**src/rtl/controller_sequencer.sv**
```systemverilog
// Purpose : T-state sequencer for a small accumulator CPU; decodes bus-drive and load strobes from the state and the IR opcode.
// Latency : controls are combinational from the current state and ir_in; the state advances one T-state per rising clk with step_en=1.
// Backpressure: step_en=0 freezes the state and suppresses all load/increment strobes; bus drives stay visible.
//
// Ports:
//   clk      rising-edge clock
//   rst      synchronous active-high reset, forces T1 (overrides step_en and HALT)
//   step_en  advance enable
//   ir_in    instruction register, opcode = ir_in[INSTR_WIDTH-1 -: 4]
//   pc_inc, pc_out, mar_load, ram_out, ir_load, ir_out,
//   a_load, a_out, b_load, out_load, alu_sub, alu_out   control strobes
//   t_state  one-hot T-state (bit0 = T1), all zero in HALT
//   halted   high while in HALT
//
// Optional feature macro: CTRL_EARLY_FINISH_EN
//   When defined, idle trailing T-states are skipped: NOP returns T3->T1,
//   OUT returns T4->T1, LDA returns T5->T1. ADD/SUB/HLT timing is unchanged.

module controller_sequencer #(
  parameter int INSTR_WIDTH = 8
) (
  input  logic                   clk,
  input  logic                   rst,
  input  logic                   step_en,
  input  logic [INSTR_WIDTH-1:0] ir_in,
  output logic                   pc_inc,
  output logic                   pc_out,
  output logic                   mar_load,
  output logic                   ram_out,
  output logic                   ir_load,
  output logic                   ir_out,
  output logic                   a_load,
  output logic                   a_out,
  output logic                   b_load,
  output logic                   out_load,
  output logic                   alu_sub,
  output logic                   alu_out,
  output logic [5:0]             t_state,
  output logic                   halted
);

  localparam logic [3:0] OP_LDA = 4'b0000;
  localparam logic [3:0] OP_ADD = 4'b0001;
  localparam logic [3:0] OP_SUB = 4'b0010;
  localparam logic [3:0] OP_OUT = 4'b1110;
  localparam logic [3:0] OP_HLT = 4'b1111;

  typedef enum logic [2:0] {
    S_T1   = 3'd0,
    S_T2   = 3'd1,
    S_T3   = 3'd2,
    S_T4   = 3'd3,
    S_T5   = 3'd4,
    S_T6   = 3'd5,
    S_HALT = 3'd6
  } state_e;

  state_e     state_q;
  state_e     state_d;
  logic [3:0] opcode;
  logic       is_nop;

  assign opcode = ir_in[INSTR_WIDTH-1 -: 4];

  // Operand bits are not needed by the sequencer itself.
  generate
    if (INSTR_WIDTH > 4) begin : g_operand
      logic unused_operand;
      assign unused_operand = ^ir_in[INSTR_WIDTH-5:0];
    end
  endgenerate

  always_comb begin
    is_nop = 1'b1;
    case (opcode)
      OP_LDA, OP_ADD, OP_SUB, OP_OUT, OP_HLT: is_nop = 1'b0;
      default:                                is_nop = 1'b1;
    endcase
  end

  // Next-state logic. Holding when step_en is low is folded in here so the
  // state register only has to choose between reset and state_d.
  always_comb begin
    state_d = state_q;
    if (step_en) begin
      case (state_q)
        S_T1: state_d = S_T2;
        S_T2: state_d = S_T3;
        S_T3: begin
`ifdef CTRL_EARLY_FINISH_EN
          state_d = is_nop ? S_T1 : S_T4;
`else
          state_d = S_T4;
`endif
        end
        S_T4: begin
          if (opcode == OP_HLT) begin
            state_d = S_HALT;
          end else begin
`ifdef CTRL_EARLY_FINISH_EN
            state_d = (opcode == OP_OUT) ? S_T1 : S_T5;
`else
            state_d = S_T5;
`endif
          end
        end
        S_T5: begin
`ifdef CTRL_EARLY_FINISH_EN
          state_d = (opcode == OP_LDA) ? S_T1 : S_T6;
`else
          state_d = S_T6;
`endif
        end
        S_T6:    state_d = S_T1;
        S_HALT:  state_d = S_HALT;
        default: state_d = S_T1;
      endcase
    end
  end

  always_ff @(posedge clk) begin
    if (rst) begin
      state_q <= S_T1;
    end else begin
      state_q <= state_d;
    end
  end

  // Raw strobes before step_en gating. Only load/increment strobes are gated
  // so a stalled cycle never commits anything, while the bus keeps its value.
  logic pc_inc_raw;
  logic mar_load_raw;
  logic ir_load_raw;
  logic a_load_raw;
  logic b_load_raw;
  logic out_load_raw;

  always_comb begin
    pc_inc_raw   = 1'b0;
    mar_load_raw = 1'b0;
    ir_load_raw  = 1'b0;
    a_load_raw   = 1'b0;
    b_load_raw   = 1'b0;
    out_load_raw = 1'b0;
    pc_out       = 1'b0;
    ram_out      = 1'b0;
    ir_out       = 1'b0;
    a_out        = 1'b0;
    alu_out      = 1'b0;
    alu_sub      = 1'b0;
    t_state      = 6'b000000;
    halted       = 1'b0;
    case (state_q)
      S_T1: begin
        t_state      = 6'b000001;
        pc_out       = 1'b1;
        mar_load_raw = 1'b1;
      end
      S_T2: begin
        t_state    = 6'b000010;
        pc_inc_raw = 1'b1;
      end
      S_T3: begin
        t_state     = 6'b000100;
        ram_out     = 1'b1;
        ir_load_raw = 1'b1;
      end
      S_T4: begin
        t_state = 6'b001000;
        case (opcode)
          OP_LDA, OP_ADD, OP_SUB: begin
            ir_out       = 1'b1;
            mar_load_raw = 1'b1;
          end
          OP_OUT: begin
            a_out        = 1'b1;
            out_load_raw = 1'b1;
          end
          default: ;
        endcase
      end
      S_T5: begin
        t_state = 6'b010000;
        case (opcode)
          OP_LDA: begin
            ram_out    = 1'b1;
            a_load_raw = 1'b1;
          end
          OP_ADD, OP_SUB: begin
            ram_out    = 1'b1;
            b_load_raw = 1'b1;
          end
          default: ;
        endcase
      end
      S_T6: begin
        t_state = 6'b100000;
        if (opcode == OP_ADD || opcode == OP_SUB) begin
          alu_out    = 1'b1;
          a_load_raw = 1'b1;
          alu_sub    = (opcode == OP_SUB);
        end
      end
      S_HALT: begin
        halted = 1'b1;
      end
      default: ;
    endcase
  end

  assign pc_inc   = pc_inc_raw   & step_en;
  assign mar_load = mar_load_raw & step_en;
  assign ir_load  = ir_load_raw  & step_en;
  assign a_load   = a_load_raw   & step_en;
  assign b_load   = b_load_raw   & step_en;
  assign out_load = out_load_raw & step_en;

endmodule
```
**config.mk**
```make
export PLATFORM = asap7
export DESIGN_NAME = controller_sequencer
export DESIGN_NICKNAME = d
export VERILOG_FILES = /design/src/rtl/controller_sequencer.sv
export SDC_FILE = /design/constraint.sdc
export NUM_CORES = 1
export LEC_CHECK = 0
export CORE_AREA = 0.5 0.5 4.6 4.8
export CORNER = BC
export DETAILED_ROUTE_END_ITERATION = 16
export DIE_AREA = 0 0 5.1 5.3
export DONT_BUFFER_PORTS = 1
export HOLD_SLACK_MARGIN = 2.0
export PLACE_DENSITY = 0.62
export SLEW_MARGIN = 20
export SYNTH_ARGS = -nofsm -noshare
export SYNTH_HDL_FRONTEND = slang
export SYNTH_SLANG_ARGS = --single-unit
```
**constraint.sdc**
```tcl
# times in ps, capacitances in fF
create_clock -name clk -period 130 [get_ports clk]
set_input_delay 19.5 -clock clk [delete_from_list [all_inputs] [get_ports clk]]
set_output_delay 19.5 -clock clk [all_outputs]
set_load 1 [all_outputs]
```
**asap7_excerpts/config.mk**
```make
# From asap7/config.mk (excerpt)
# A value set with ?= is a default, which the design's own settings replace.
export DONT_USE_CELLS          = *x1p*_ASAP7* *xp*_ASAP7*
export DONT_USE_CELLS          += SDF* ICG*
export PLACE_DENSITY ?= 0.60
export MIN_ROUTING_LAYER       ?= M2
export MIN_CLK_ROUTING_LAYER   ?= M4
export MAX_ROUTING_LAYER       ?= M7
```
**asap7_excerpts/tech.lef**
```lef
# From asap7/lef/asap7_tech_1x_201209.lef (excerpt)
LAYER M2
  TYPE ROUTING ;
  DIRECTION HORIZONTAL ;
  WIDTH 0.018 ;
  PITCH 0.045 0.036 ;
END M2
LAYER M3
  TYPE ROUTING ;
  DIRECTION VERTICAL ;
  PITCH 0.036 ;
  WIDTH 0.018 ;
END M3
LAYER M4
  TYPE ROUTING ;
  DIRECTION HORIZONTAL ;
  PITCH 0.048 ;
  WIDTH 0.024 ;
END M4
LAYER M5
  TYPE ROUTING ;
  DIRECTION VERTICAL ;
  PITCH 0.048 ;
  WIDTH 0.024 ;
END M5
LAYER M6
  TYPE ROUTING ;
  DIRECTION HORIZONTAL ;
  PITCH 0.064 ;
  WIDTH 0.032 ;
END M6
LAYER M7
  TYPE ROUTING ;
  DIRECTION VERTICAL ;
  PITCH 0.064 ;
  WIDTH 0.032 ;
  TYPE ROUTING ;
  DIRECTION VERTICAL ;
END M7
# From asap7/lef/asap7sc7p5t_28_R_1x_220121a.lef (excerpt)
SITE asap7sc7p5t
  CLASS CORE ;
  SIZE 0.054 BY 0.270 ;
END asap7sc7p5t
```
**asap7_excerpts/setRC.tcl**
```tcl
# From asap7/setRC.tcl (excerpt)
# kohm/um and fF/um, for estimates until the routed wires are extracted.
set_layer_rc -layer M2 -resistance 4.62311E-02 -capacitance 1.84542E-01
set_layer_rc -layer M3 -resistance 3.63251E-02 -capacitance 1.53955E-01
set_layer_rc -layer M4 -resistance 2.03083E-02 -capacitance 1.89434E-01
set_layer_rc -layer M5 -resistance 1.93005E-02 -capacitance 1.71593E-01
set_layer_rc -layer M6 -resistance 1.18619E-02 -capacitance 1.76146E-01
set_layer_rc -layer M7 -resistance 1.25311E-02 -capacitance 1.47030E-01
set_wire_rc -signal -resistance 3.23151E-02 -capacitance 1.73323E-01
set_wire_rc -clock -resistance 5.13971E-02 -capacitance 1.44549E-01
```
**asap7_excerpts/cells.lib**
```liberty
/* Parts of the Liberty data used for synthesis and timing (excerpt, values as in the source).
   Cells: for some kinds of gate, the type with the most instances after synthesis (run 1). Some
   cells of the worst setup path after layout (run 1) are included. Delay tables are given for some
   arcs of that path. All files have the units and conditions of the first. Other cells, attributes
   and tables are omitted. */
/* asap7/lib/NLDM/asap7sc7p5t_INVBUF_RVT_FF_nldm_220122.lib.gz */
library (asap7sc7p5t_INVBUF_RVT_FF_nldm_211120) {
  delay_model : table_lookup;
  capacitive_load_unit (1,ff);
  leakage_power_unit : "1pW";
  time_unit : "1ps";
  voltage_unit : "1V";
  nom_temperature : 0;
  nom_voltage : 0.77;
  operating_conditions (PVT_0P77V_0C) {
    process : 1;
    temperature : 0;
    voltage : 0.77;
  }
  cell (BUFx6f_ASAP7_75t_R) {
    area : 0.1458;
    leakage_power () {
      value : 260.93;
    }
    pin (Y) {
      direction : output;
      function : "A";
    }
    pin (A) {
      direction : input;
      capacitance : 1.33316;
    }
  }
  cell (INVx1_ASAP7_75t_R) {
    area : 0.04374;
    leakage_power () {
      value : 32.6162;
    }
    pin (Y) {
      direction : output;
      function : "!A";
    }
    pin (A) {
      direction : input;
      capacitance : 0.683716;
    }
  }
}
/* asap7/lib/NLDM/asap7sc7p5t_OA_RVT_FF_nldm_211120.lib.gz */
library (asap7sc7p5t_OA_RVT_FF_nldm_211120) {
  cell (OA21x2_ASAP7_75t_R) {
    area : 0.10206;
    leakage_power () {
      value : 118.393;
    }
    pin (Y) {
      direction : output;
      function : "(A1 * B) + (A2 * B)";
    }
    pin (A1) {
      direction : input;
      capacitance : 0.618357;
    }
    pin (A2) {
      direction : input;
      capacitance : 0.64849;
    }
    pin (B) {
      direction : input;
      capacitance : 0.636321;
    }
  }
}
/* asap7/lib/NLDM/asap7sc7p5t_SIMPLE_RVT_FF_nldm_211120.lib.gz */
library (asap7sc7p5t_SIMPLE_RVT_FF_nldm_250407) {
  lu_table_template (delay_template_7x7) {
    variable_1 : input_net_transition;
    variable_2 : total_output_net_capacitance;
  }
  cell (AND4x1_ASAP7_75t_R) {
    area : 0.10206;
    cell_leakage_power : 60.849;
    leakage_power () {
      value : 60.849;
    }
    pin (Y) {
      direction : output;
      function : "(A * B * C * D)";
      timing () {
        related_pin : "A";
        timing_sense : positive_unate;
        timing_type : combinational;
        cell_rise (delay_template_7x7) {
          index_1 ("5, 10, 20, 40, 80, 160, 320");
          index_2 ("0.72, 1.44, 2.88, 5.76, 11.52, 23.04, 46.08");
          values ( \
            "19.0343, 21.9196, 26.763, 35.1599, 50.6907, 81.0058, 141.408", \
            "20.1919, 23.0759, 27.9072, 36.3079, 51.8426, 82.1656, 142.56", \
            "22.7831, 25.654, 30.4707, 38.8797, 54.4157, 84.7502, 145.151", \
            "26.5672, 29.4923, 34.4487, 42.9974, 58.6001, 88.9564, 149.341", \
            "32.1184, 34.9977, 39.8546, 48.3928, 64.3509, 94.8272, 155.25", \
            "40.0788, 43.1041, 48.04, 56.4887, 72.2056, 102.867, 163.706", \
            "51.695, 55.0358, 60.1976, 68.893, 84.6204, 115.229, 175.99" \
          );
        }
      }
    }
    pin (A) {
      direction : input;
      capacitance : 0.65759;
    }
    pin (B) {
      direction : input;
      capacitance : 0.613859;
    }
    pin (C) {
      direction : input;
      capacitance : 0.612111;
    }
    pin (D) {
      direction : input;
      capacitance : 0.630056;
    }
  }
}
/* asap7/lib/NLDM/asap7sc7p5t_SEQ_RVT_FF_nldm_220123.lib */
library (asap7sc7p5t_SEQ_RVT_FF_nldm_220123) {
  lu_table_template (delay_template_7x7) {
    variable_1 : input_net_transition;
    variable_2 : total_output_net_capacitance;
  }
  cell (DFFHQNx1_ASAP7_75t_R) {
    area : 0.2916;
    leakage_power () {
      value : 150.698;
    }
    pin (QN) {
      direction : output;
      function : "IQN";
      timing () {
        related_pin : "CLK";
        timing_sense : non_unate;
        timing_type : rising_edge;
        cell_rise (delay_template_7x7) {
          index_1 ("5, 10, 20, 40, 80, 160, 320");
          index_2 ("0.72, 1.44, 2.88, 5.76, 11.52, 23.04, 46.08");
          values ( \
            "33.7549, 37.0862, 42.5329, 51.6495, 67.6078, 98.0141, 158.312", \
            "35.3278, 38.6193, 44.0722, 53.2093, 69.1807, 99.5755, 159.863", \
            "37.8917, 41.225, 46.6707, 55.7888, 71.7458, 102.15, 162.447", \
            "41.5975, 44.9369, 50.3807, 59.4977, 75.4545, 105.863, 166.15", \
            "46.4214, 49.7606, 55.2055, 64.3239, 80.2705, 110.691, 170.977", \
            "52.6827, 56.0193, 61.4665, 70.5944, 86.5556, 116.977, 177.287", \
            "60.1412, 63.481, 68.9239, 78.0464, 94.0076, 124.42, 184.711" \
          );
        }
      }
    }
    pin (CLK) {
      direction : input;
      capacitance : 0.52201;
    }
    pin (D) {
      direction : input;
      capacitance : 0.62135;
    }
    ff (IQN,IQNN) {
      clocked_on : "CLK";
      next_state : "!D";
    }
  }
}
```
Cells and area after synthesis (run 1), for the excerpt's cell types
{ "synth_cell_usage": {"columns": ["cell_type", "n", "total_area_um2"], "rows": [
  ["AND4x1", 6, 0.612],
  ["OA21x2", 4, 0.408],
  ["INVx1", 4, 0.175],
  ["DFFHQNx1", 3, 0.875],
  ["BUFx6f", 3, 0.437],
  ["other types (19)", 31, 3.601],
  ["all cells", 51, 6.109]
]} }

Cell delays on the worst setup path of the routed design (run 1)
With extracted wires. A load is pins plus wire; the timer also models wire resistance, so a delay can differ from the table's value at that load.
{ "layout_launch": {"path_type": "register to output", "launch_clock_arrival_ps": 24.7} }
{ "layout_arcs": {"columns": ["cell_type", "pins", "edges", "wire_delay_in_ps", "input_slew_ps", "fanout", "load_fF", "arc_delay_ps", "out_arrival_ps"], "rows": [
  ["DFFHQNx1", "CLK to QN", "rise to rise", 0.0, 6.9, 3, 2.95, 43.2, 67.9],
  ["BUFx3", "A to Y", "rise to rise", 0.2, 26.5, 2, 2.66, 18.3, 86.4],
  ["XOR2x1", "B to Y", "rise to rise", 0.4, 9.4, 1, 0.78, 14.8, 101.6],
  ["AND4x1", "A to Y", "rise to rise", 0.1, 10.9, 1, 0.64, 20.1, 121.7],
  ["OA211x2", "A2 to Y", "rise to rise", 0.0, 9.8, 1, 1.21, 19.6, 141.4]
]} }
{ "layout_path_end": {"t_arrival_ps": 141.5, "required_time_ps": 110.5, "slack_ps": -31.0} }

==> results of run 1 <==
-- power groups by stage --
stage / sequential, W / combinational [W] / clock, W
CTS: 0.0000390 / 0.0000551 / 0.0000584
finish: 0.0000389 / 0.0000560 / 0.0000581
detailed placement: 0.0000396 / 0.0000475 / 0
floorplan: 0.0000393 / 0.0000383 / 0
global route: 0.0000389 / 0.0000585 / 0.0000614
global placement: 0.0000396 / 0.0000471 / 0
-- synthesized netlist by cell type --
master	instances	area [µm²]
INVx2	1	0.0583
XOR2x2	1	0.160
INVx3	1	0.0729
INVx5	1	0.102
OR4x1	1	0.102
AND2x2	3	0.262
OA21x2	4	0.408
XOR2x1	1	0.175
AND3x2	1	0.102
DFFHQNx1	3	0.875
BUFx6f	3	0.437
AND5x1	1	0.117
NOR2x1	2	0.175
AND3x4	3	0.612
OA211x2	2	0.233
AOI211x1	1	0.175
OR3x1	1	0.0875
AO21x1	2	0.175
AND5x2	1	0.292
BUFx2	2	0.146
AND4x2	1	0.117
INVx1	4	0.175
AND3x1	5	0.437
AND4x1	6	0.612
-- metrics by stage --
step,TNS [ps],utilization,cell area (µm²),hold WS (ps),cells
final,-345,0.564,9.24,3.68,102
after global routing,-420,0.564,9.24,3.82,102
after CTS,-350,0.555,9.10,3.72,101
after detailed placement,-4.39,0.483,7.92,28.6,92
after global placement,-4.12,0.483,7.92,28.2,92
after floorplan,-2.48,-,6.11,26.2,51
-- worst max-delay path: cells and delay by family (launching register included) --
kind                   cells  cell delay, ps
AND/OR/NAND/NOR            1              20
AO/OA/AOI/OAI              1              20
buffers and inverters      1              18
flip-flops                 1              43
XOR/XNOR                   1              15
-- area by class of cell --
class / instances / area, µm² / area share
clock buffer: 4 / 0.292 / 0.0315
inverter: 7 / 0.408 / 0.0442
multi-input combinational: 36 / 4.40 / 0.476
sequential: 3 / 0.889 / 0.0962
tap: 30 / 0.875 / 0.0946
timing repair buffer: 22 / 2.38 / 0.257
-- metal layers --
layer	routed length [µm]	vias to the layer above
M1	-	224
M6	0	0
M7	0	-
M3	61	36
M2	47	285
M5	9	0
M4	10	17
-- kinds of logic after synthesis --
logic type | after synthesis
buffers and inverters | 12
flip-flops | 3
XOR/XNOR | 2
AO/OA/AOI/OAI | 9
AND/OR/NAND/NOR | 25
-- what timing repair did --
item / 4_1_cts / 5_1_grt
pin swaps: 8 / 5
gates resized for setup: 9 / 4
setup buffers: 4 / 2
hold buffers: 1 / 0
setup endpoints to repair: 19 / 21
endpoints found under the hold margin: 1 / 0
-- worst max path at each step --
stage	start	endpoint	slack [ps]	depth (start not counted)
5_1_grt	state_q[0]	a_load	-35	4
6_report	state_q[0]	a_load	-31	4
3_5_place_dp	state_q[0]	a_load	-4	4
4_1_cts	state_q[0]	a_load	-32	4
2_1_floorplan	state_q[0]	a_load	-2	4
3_3_place_gp	state_q[0]	a_load	-4	4
==> run_results.csv, run 1 <==
group,metric,value,unit
cts,cts_buffers,3,
grt,use_m3,0.129,
pwr,clkPwrFrac,0.379,
finish,syn_to_final_growth,51.3,%
placed_design,port-buffer-count,0,
timing,rsz0062_at_grt,"yes",
logic_synthesis,synth_xor_xnor_area_share,0.0549,
cts,clock-sinks,3,
pwr,p_leak,7.11,nW
logic_synthesis,synth_comb_area_leader,"simple AND/OR/NAND/NOR gates",
timing,finalCritPeriodShare,1.24,
timing,clock.fmax,6210,MHz
logic_synthesis,synth_simple_gate_area_frac,0.477,
floorplan,std_cell_rows,15,
placed_design,dp_hpwl,97.4,µm
logic_synthesis,synth.distinct_cells,24,
grt,grt.busiest_layer,"M2",
critical_path,r2r_end,"state_q[2]",
finish,fillers,100,
timing,tightest_slew,26.5,ps
grt,grt_max_degree,12,
critical_path,crit_type,"flop to primary output",
cts,clk_pin_slew,7,ps
critical_path,cp.required,111,ps
finish,reg_top3,"state_q x3",
drt,antenna_left,0,
cts,htreeDepth,1,
critical_path,cp-end-kind,"primary output",
outcome,violations,"negative setup slack",
finish,top_register,"state_q",
drt,drtIter0Drc,7,
cts,clkLatencyLatePin,25,ps
finish,nets,84,
drt,routed_wirelength,129,µm
critical_path,critPathMaxStageDelay,43,ps
grt,grt_pass1_wl,219,µm
cts,cts_tree,"done",
timing,worst_slack,-31.0,ps
drt,dr.pass1.iters,3,
floorplan,start_util,0.372,
finish,layout_commonest_cell,"BUFx3",
logic_synthesis,ys_seq_elements,3,
timing,finalCriticalPeriod,161,ps
flow_run,cap_violations,0,
floorplan,die_y,5.30,µm
grt,grt-ovfl-total,0,
logic_synthesis,synth_compound_area_frac,0.162,
critical_path,slowest_stage,"DFFHQNx1",
logic_synthesis,synth_fa_ha_area_frac,0,
drt,via_per_inst,5.51,
min_path,min-delay-start,"step_en",
logic_synthesis,syn_area,6.11,µm²
timing,finalMaxSlewViolations,0,
finish,layout_common_cells,"BUFx3 (13), BUFx6f (8), AND4x1 (6)",
placed_design,pre_cts_ws,-4.39,ps
placed_design,place_congestion,0.492,
floorplan,die_area,27.0,µm²
logic_synthesis,avgSynthCellArea,0.120,µm²
timing,skew,0.810,ps
pwr,power.share.switching,0.276,
pwr,power_frac_comb,0.366,
critical_path,reg2regPathDepth,6,
min_path,hold_class,"primary input to flop",
pwr,p_per_area,16600,nW/µm²
drt,drcViolationCount,0,
floorplan,die_w,5.10,µm
finish,n_antenna_cell,0,
pwr,power,0.000153,W
min_path,hold_depth,2,
critical_path,r2r_start,"state_q[1]",
grt,grt_use_total,0.0659,
floorplan,io_pins,30,
critical_path,arrival,141,ps
timing,max-slew-margin-rel,0.917,
pwr,ir_worst_vdd,5040,µV
critical_path,start_kind,"flop",
logic_synthesis,syn-instance-count,51,
pwr,switching_power,0.0000422,W
drt,vias,562,
grt,grt.m4_usage,0.0124,
grt,first_global_vias,543,
pwr,p_seq_frac,0.254,
min_path,min_to,"state_q[0]",
grt,m2_usage,0.149,
finish,drive_gt1_frac,0.639,
critical_path,reg2reg_setup_slack,2,ps
logic_synthesis,syn-num-nets,62,
drt,detail_route.wl_per_cell,1.26,µm
critical_path,path_max_fanout,3,
cts,cts_buffer_depth,2,
logic_synthesis,yosysSeqAreaShare,0.143,
outcome,status,"finished, violations left",
floorplan,core,16.4,µm²
finish,largest_register_ffs,3,
timing,hold_violations,0,
critical_path,path_cells,"BUFx3, XOR2x1, AND4x1, OA211x2",
pwr,internal_power,0.000111,W
timing,setup_viol,19,
cts,cts_root_buf,"BUFx2",
logic_synthesis,ys_warn_count,1,
No activity file was read; power rests on OpenSTA's default activity.
==> inputs of run 2 (changes only) <==
--- a/config.mk
+++ b/config.mk
@@ -11,7 +11,7 @@
 export DIE_AREA = 0 0 5.1 5.3
 export DONT_BUFFER_PORTS = 1
 export HOLD_SLACK_MARGIN = 2.0
-export PLACE_DENSITY = 0.62
+export PLACE_DENSITY = 0.66
 export SLEW_MARGIN = 20
 export SYNTH_ARGS = -nofsm -noshare
 export SYNTH_HDL_FRONTEND = slang
==> run 2 against run 1 <==
Compared with the run above:
- the flow still finishes with violations (negative setup slack)
- final area is 0.47% higher
- cell count stayed put
- hold slack better by 0.40 ps
- die area stayed put
- clock power hardly changed
- first-iteration DRC count is 71% lower
- clock skew hardly changed
- utilization is 0.27 points higher
- sequential power hardly changed
- clock-buffer cell count stayed put
- critical path type unchanged
- largest power group is now combinational cells
- highest routed layer unchanged
==> run_results.csv, run 2 (same netlist as run 1, synthesis figures left out) <==
group,metric,value,unit
timing,rsz0062_at_grt,"yes",
cts,cts_buffer_depth,2,
floorplan,io_pins,30,
timing,worst_slack,-30.3,ps
grt,grt_use_total,0.0650,
drt,detail_route.wl_per_cell,1.34,µm
pwr,p_leak,7.23,nW
cts,clk_pin_slew,7,ps
flow_run,cap_violations,0,
cts,cts_buffers,3,
grt,first_global_vias,535,
min_path,hold_class,"primary input to flop",
critical_path,path_max_fanout,4,
outcome,status,"finished, violations left",
grt,grt_max_degree,12,
timing,max-slew-margin-rel,0.922,
finish,largest_register_ffs,3,
cts,cts_tree,"done",
placed_design,place_congestion,0.503,
drt,vias,570,
cts,htreeDepth,1,
critical_path,cp.required,111,ps
placed_design,port-buffer-count,0,
floorplan,die_area,27.0,µm²
floorplan,std_cell_rows,15,
floorplan,die_y,5.30,µm
floorplan,die_w,5.10,µm
pwr,power,0.000157,W
cts,clkLatencyLatePin,25,ps
timing,finalSetupTns,-464,ps
cts,cts_root_buf,"BUFx2",
timing,skew,0.788,ps
finish,nets,84,
timing,finalCritPeriodShare,1.23,
outcome,violations,"negative setup slack",
grt,grt-ovfl-total,0,
finish,top_register,"state_q",
drt,routed_wirelength,137,µm
finish,layout_common_cells,"BUFx3 (10), BUFx6f (10), AND4x1 (6), BUFx2 (6), AND3x1 (5)",
critical_path,crit_type,"flop to primary output",
drt,via_per_inst,5.59,
timing,hold_violations,0,
critical_path,arrival,141,ps
timing,clock.fmax,6240,MHz
finish,syn_to_final_growth,52.0,%
timing,tightest_slew,24.9,ps
grt,grt_pass1_wl,209,µm
finish,n_antenna_cell,0,
critical_path,cp-end-kind,"primary output",
drt,drtIter0Drc,2,
finish,fillers,106,
drt,drcViolationCount,0,
finish,reg_top3,"state_q x3",
cts,clock-sinks,3,
floorplan,start_util,0.372,
pwr,p_per_area,16900,nW/µm²
drt,antenna_left,0,
pwr,ir_worst_vdd,4380,µV
timing,setup_viol,22,
timing,finalCriticalPeriod,160,ps
timing,finalMaxSlewViolations,0,
finish,drive_gt1_frac,0.639,
placed_design,dp_hpwl,96.1,µm
floorplan,core,16.4,µm²
drt,dr.pass1.iters,2,
critical_path,start_kind,"flop",
-- run 2: cell count changes in the layout (fill, tap and decap cells not counted) --
cell    delta
AND2x2     +1
BUFx2      +1
BUFx3      -3
AND2x4     -1
BUFx6f     +2
-- run 2: layout make-up --
type | count | area (µm²) | area share
tap | 30 | 0.875 | 0.0942
timing repair buffer | 22 | 2.48 | 0.267
inverter | 7 | 0.408 | 0.0440
sequential | 3 | 0.889 | 0.0958
clock buffer | 4 | 0.292 | 0.0314
multi-input combinational | 36 | 4.34 | 0.468
-- run 2: final timing paths --
path | endpoint | depth (start not counted) | from | slack (ps)
max reg2reg | state_q[0] | 7 | state_q[0] | -25
min reg2reg | state_q[1] | 3 | state_q[0] | 70
max | a_load | 4 | state_q[0] | -30
min | state_q[0] | 2 | step_en | 4
-- run 2: worst max-delay path: stages (launching register included) --
cell,delay (ps)
DFFHQNx1,42
BUFx6f,17
XOR2x1,15
AND4x1,20
OA211x2,20
-- run 2: power by group --
part	internal, W	switching [W]	total [W]
logic	0.0000359	0.0000236	0.0000596
clock network	0.0000401	0.0000182	0.0000583
registers	0.0000374	0.00000154	0.0000390
-- run 2: layer usage --
layer	global-route usage	vias to the layer above	routed length, µm
M3	0.122	42	68
M4	0.0230	20	13
M7	0	-	0
M1	-	224	-
M2	0.126	284	44
M5	0.0483	0	10
M6	0	0	0
-- run 2: per-stage QoR --
| stage | worst slack (ps) | hold WS, ps | cell area, µm² | utilization | cells |
|---|---|---|---|---|---|
| floorplan | -2.48 | 26.2 | 6.11 | - | 51 |
| global placement | -2.43 | 28.5 | 7.65 | 0.467 | 89 |
| detailed placement | -2.73 | 28.5 | 7.65 | 0.467 | 89 |
| CTS | -30.1 | 3.49 | 8.51 | 0.519 | 97 |
| global route | -34.8 | 2.71 | 9.29 | 0.566 | 102 |
| finish | -30.3 | 4.08 | 9.29 | 0.566 | 102 |
-- run 2: timing repair --
item,4_1_cts,5_1_grt
endpoints found under the hold margin,2,0
pin swaps,8,2
gates resized for setup,6,6
setup buffers,2,5
gates cloned,1,0
setup endpoints to repair,19,19
hold buffers,1,0
==> inputs of run 3 (changes only) <==
--- a/config.mk
+++ b/config.mk
@@ -5,13 +5,15 @@
 export SDC_FILE = /design/constraint.sdc
 export NUM_CORES = 1
 export LEC_CHECK = 0
-export CORE_AREA = 0.5 0.5 4.6 4.8
+export CELL_PAD_IN_SITES_DETAIL_PLACEMENT = 1
+export CELL_PAD_IN_SITES_GLOBAL_PLACEMENT = 1
+export CORE_MARGIN = 0.5
+export CORE_UTILIZATION = 37
 export CORNER = BC
 export DETAILED_ROUTE_END_ITERATION = 16
-export DIE_AREA = 0 0 5.1 5.3
 export DONT_BUFFER_PORTS = 1
 export HOLD_SLACK_MARGIN = 2.0
-export PLACE_DENSITY = 0.66
+export PLACE_DENSITY = 0.82
 export SLEW_MARGIN = 20
 export SYNTH_ARGS = -nofsm -noshare
 export SYNTH_HDL_FRONTEND = slang
==> run 3 against run 2 <==
Compared with the run above:
- the flow still finishes with violations (negative setup slack)
- final area shrank 1.1%
- sequential cell count unchanged
- setup slack got worse by 5.8 ps
- maximum frequency is 3.5% lower
- sequential power is essentially flat
- first-iteration DRC count decreased by 50%
- register-to-register slack better by 7 ps
- routed wire length grew 28%
- combinational power decreased by 2%
- highest routed layer unchanged
- via count up 5.8%
==> run_results.csv, run 3 (same netlist as run 1, synthesis figures left out) <==
group,metric,value,unit
outcome,status,"finished, violations left",
outcome,violations,"negative setup slack",
critical_path,start_kind,"flop",
finish,largest_register_ffs,3,
pwr,ir_worst_vdd,4660,µV
pwr,clkPwrFrac,0.391,
critical_path,cp-end-kind,"primary output",
cts,cts_tree,"done",
timing,finalMaxSlewViolations,0,
critical_path,arrival,147,ps
cts,htreeDepth,1,
finish,drive_gt1_frac,0.639,
grt,grt_max_degree,12,
floorplan,die_y,5.06,µm
timing,setup_viol,22,
floorplan,die_area,25.6,µm²
critical_path,reg2reg_setup_slack,-19,ps
drt,vias,603,
min_path,hold_class,"primary input to flop",
grt,grt_use_total,0.0772,
critical_path,path_buf_inv,1,
flow_run,cap_violations,0,
finish,layout_common_cells,"BUFx3 (13), BUFx6f (8), AND4x1 (6)",
pwr,p_leak,7.18,nW
critical_path,critPathMaxStageDelay,45,ps
floorplan,io_pins,30,
timing,max-slew-margin-rel,0.906,
timing,tightest_slew,30.2,ps
finish,n_antenna_cell,0,
drt,routed_wirelength,175,µm
drt,drtIter0Drc,1,
drt,dr.pass1.iters,2,
placed_design,place_congestion,0.475,
grt,grt-ovfl-total,0,
drt,via_per_inst,6.03,
finish,ff_latch_area,0.889,µm²
cts,clk_pin_slew,7,ps
finish,nets,84,
cts,cts_buffers,3,
timing,rsz0062_at_grt,"yes",
floorplan,start_util,0.404,
floorplan,std_cell_rows,14,
drt,antenna_left,0,
finish,multi_input_area,4.40,µm²
finish,reg_top3,"state_q x3",
critical_path,cp.required,111,ps
timing,finalCriticalPeriod,166,ps
critical_path,slowest_stage,"DFFHQNx1",
finish,syn_to_final_growth,50.4,%
grt,first_global_vias,557,
floorplan,die_w,5.06,µm
pwr,internal_power,0.000111,W
pwr,power_frac_comb,0.364,
cts,cts_buffer_depth,2,
drt,detail_route.wl_per_cell,1.75,µm
finish,layout_commonest_cell,"BUFx3",
finish,fillers,113,
pwr,p_seq_frac,0.245,
pwr,p_per_area,17400,nW/µm²
critical_path,path_cells,"BUFx3, XOR2x1, AND4x1, OA211x2",
pwr,switching_power,0.0000482,W
timing,hold_violations,0,
grt,grt_pass1_wl,229,µm
cts,cts_root_buf,"BUFx2",
critical_path,path_max_fanout,3,
finish,final_core_util,0.608,
timing,worst_slack,-36.2,ps
timing,skew,1.47,ps
timing,hold_slack,3.51,ps
timing,clock.fmax,6020,MHz
cts,clock-sinks,3,
pwr,power.share.switching,0.302,
critical_path,crit_type,"flop to primary output",
critical_path,critical_path.top_delay_family,"flip-flops",
cts,clkLatencyLatePin,26,ps
placed_design,dp_hpwl,112,µm
floorplan,core,15.1,µm²
finish,top_register,"state_q",
placed_design,port-buffer-count,0,
timing,finalCritPeriodShare,1.28,
drt,drcViolationCount,0,
run 3: changes by cell type in the layout (fill, tap and decap cells not counted):
| cell | previous run | this run |
|---|---|---|
| BUFx6f | 10 | 8 |
| AND2x2 | 3 | 2 |
| AND2x4 | 0 | 1 |
| BUFx2 | 6 | 5 |
| BUFx3 | 10 | 13 |
run 3: cell type report:
cell class / count / share of cell area
inverter: 7 / 0.0444
tap: 28 / 0.0889
sequential: 3 / 0.0968
multi-input combinational: 36 / 0.479
timing repair buffer: 22 / 0.259
clock buffer: 4 / 0.0317
run 3: final timing paths:
check,endpoint,from,cells after the start
setup reg to reg,state_q[0],state_q[0],6
hold reg to reg,state_q[2],state_q[0],4
hold / removal,state_q[0],step_en,2
setup / recovery,a_load,state_q[0],4
run 3: power by group through the flow:
stage / combinational [W] / sequential [W] / clock [W]
6_report: 0.0000582 / 0.0000391 / 0.0000624
5_1_grt: 0.0000603 / 0.0000392 / 0.0000642
4_1_cts: 0.0000537 / 0.0000391 / 0.0000589
3_5_place_dp: 0.0000469 / 0.0000397 / 0
3_3_place_gp: 0.0000461 / 0.0000397 / 0
2_1_floorplan: 0.0000383 / 0.0000393 / 0
run 3: metal layers:
metal / vias to the layer above / global-route usage / wire length, µm
M4: 19 / 0.0279 / 18
M5: 0 / 0.0193 / 10
M1: 224 / - / -
M2: 309 / 0.167 / 59
M6: 0 / 0 / 0
M7: - / 0 / 0
M3: 51 / 0.158 / 87
run 3: what timing repair did:
item	in CTS	in global routing
pin swaps	6	3
endpoints found under the setup margin	19	22
gates cloned	0	0
resized for setup	10	4
hold buffers	1	0
hold endpoints to repair	2	0
setup buffers	3	5
run 3: metrics by stage:
stage	cell area, µm²	setup slack [ps]	total power [W]	TNS [ps]	instances
2_1_floorplan	6.11	-2.48	0.0000776	-2.48	51
3_3_place_gp	7.80	-4.92	0.0000858	-5.97	90
3_5_place_dp	7.80	-6.05	0.0000866	-7.15	90
4_1_cts	8.70	-33.5	0.000152	-408	97
5_1_grt	9.19	-39.7	0.000164	-515	100
6_report	9.19	-36.2	0.000160	-453	100
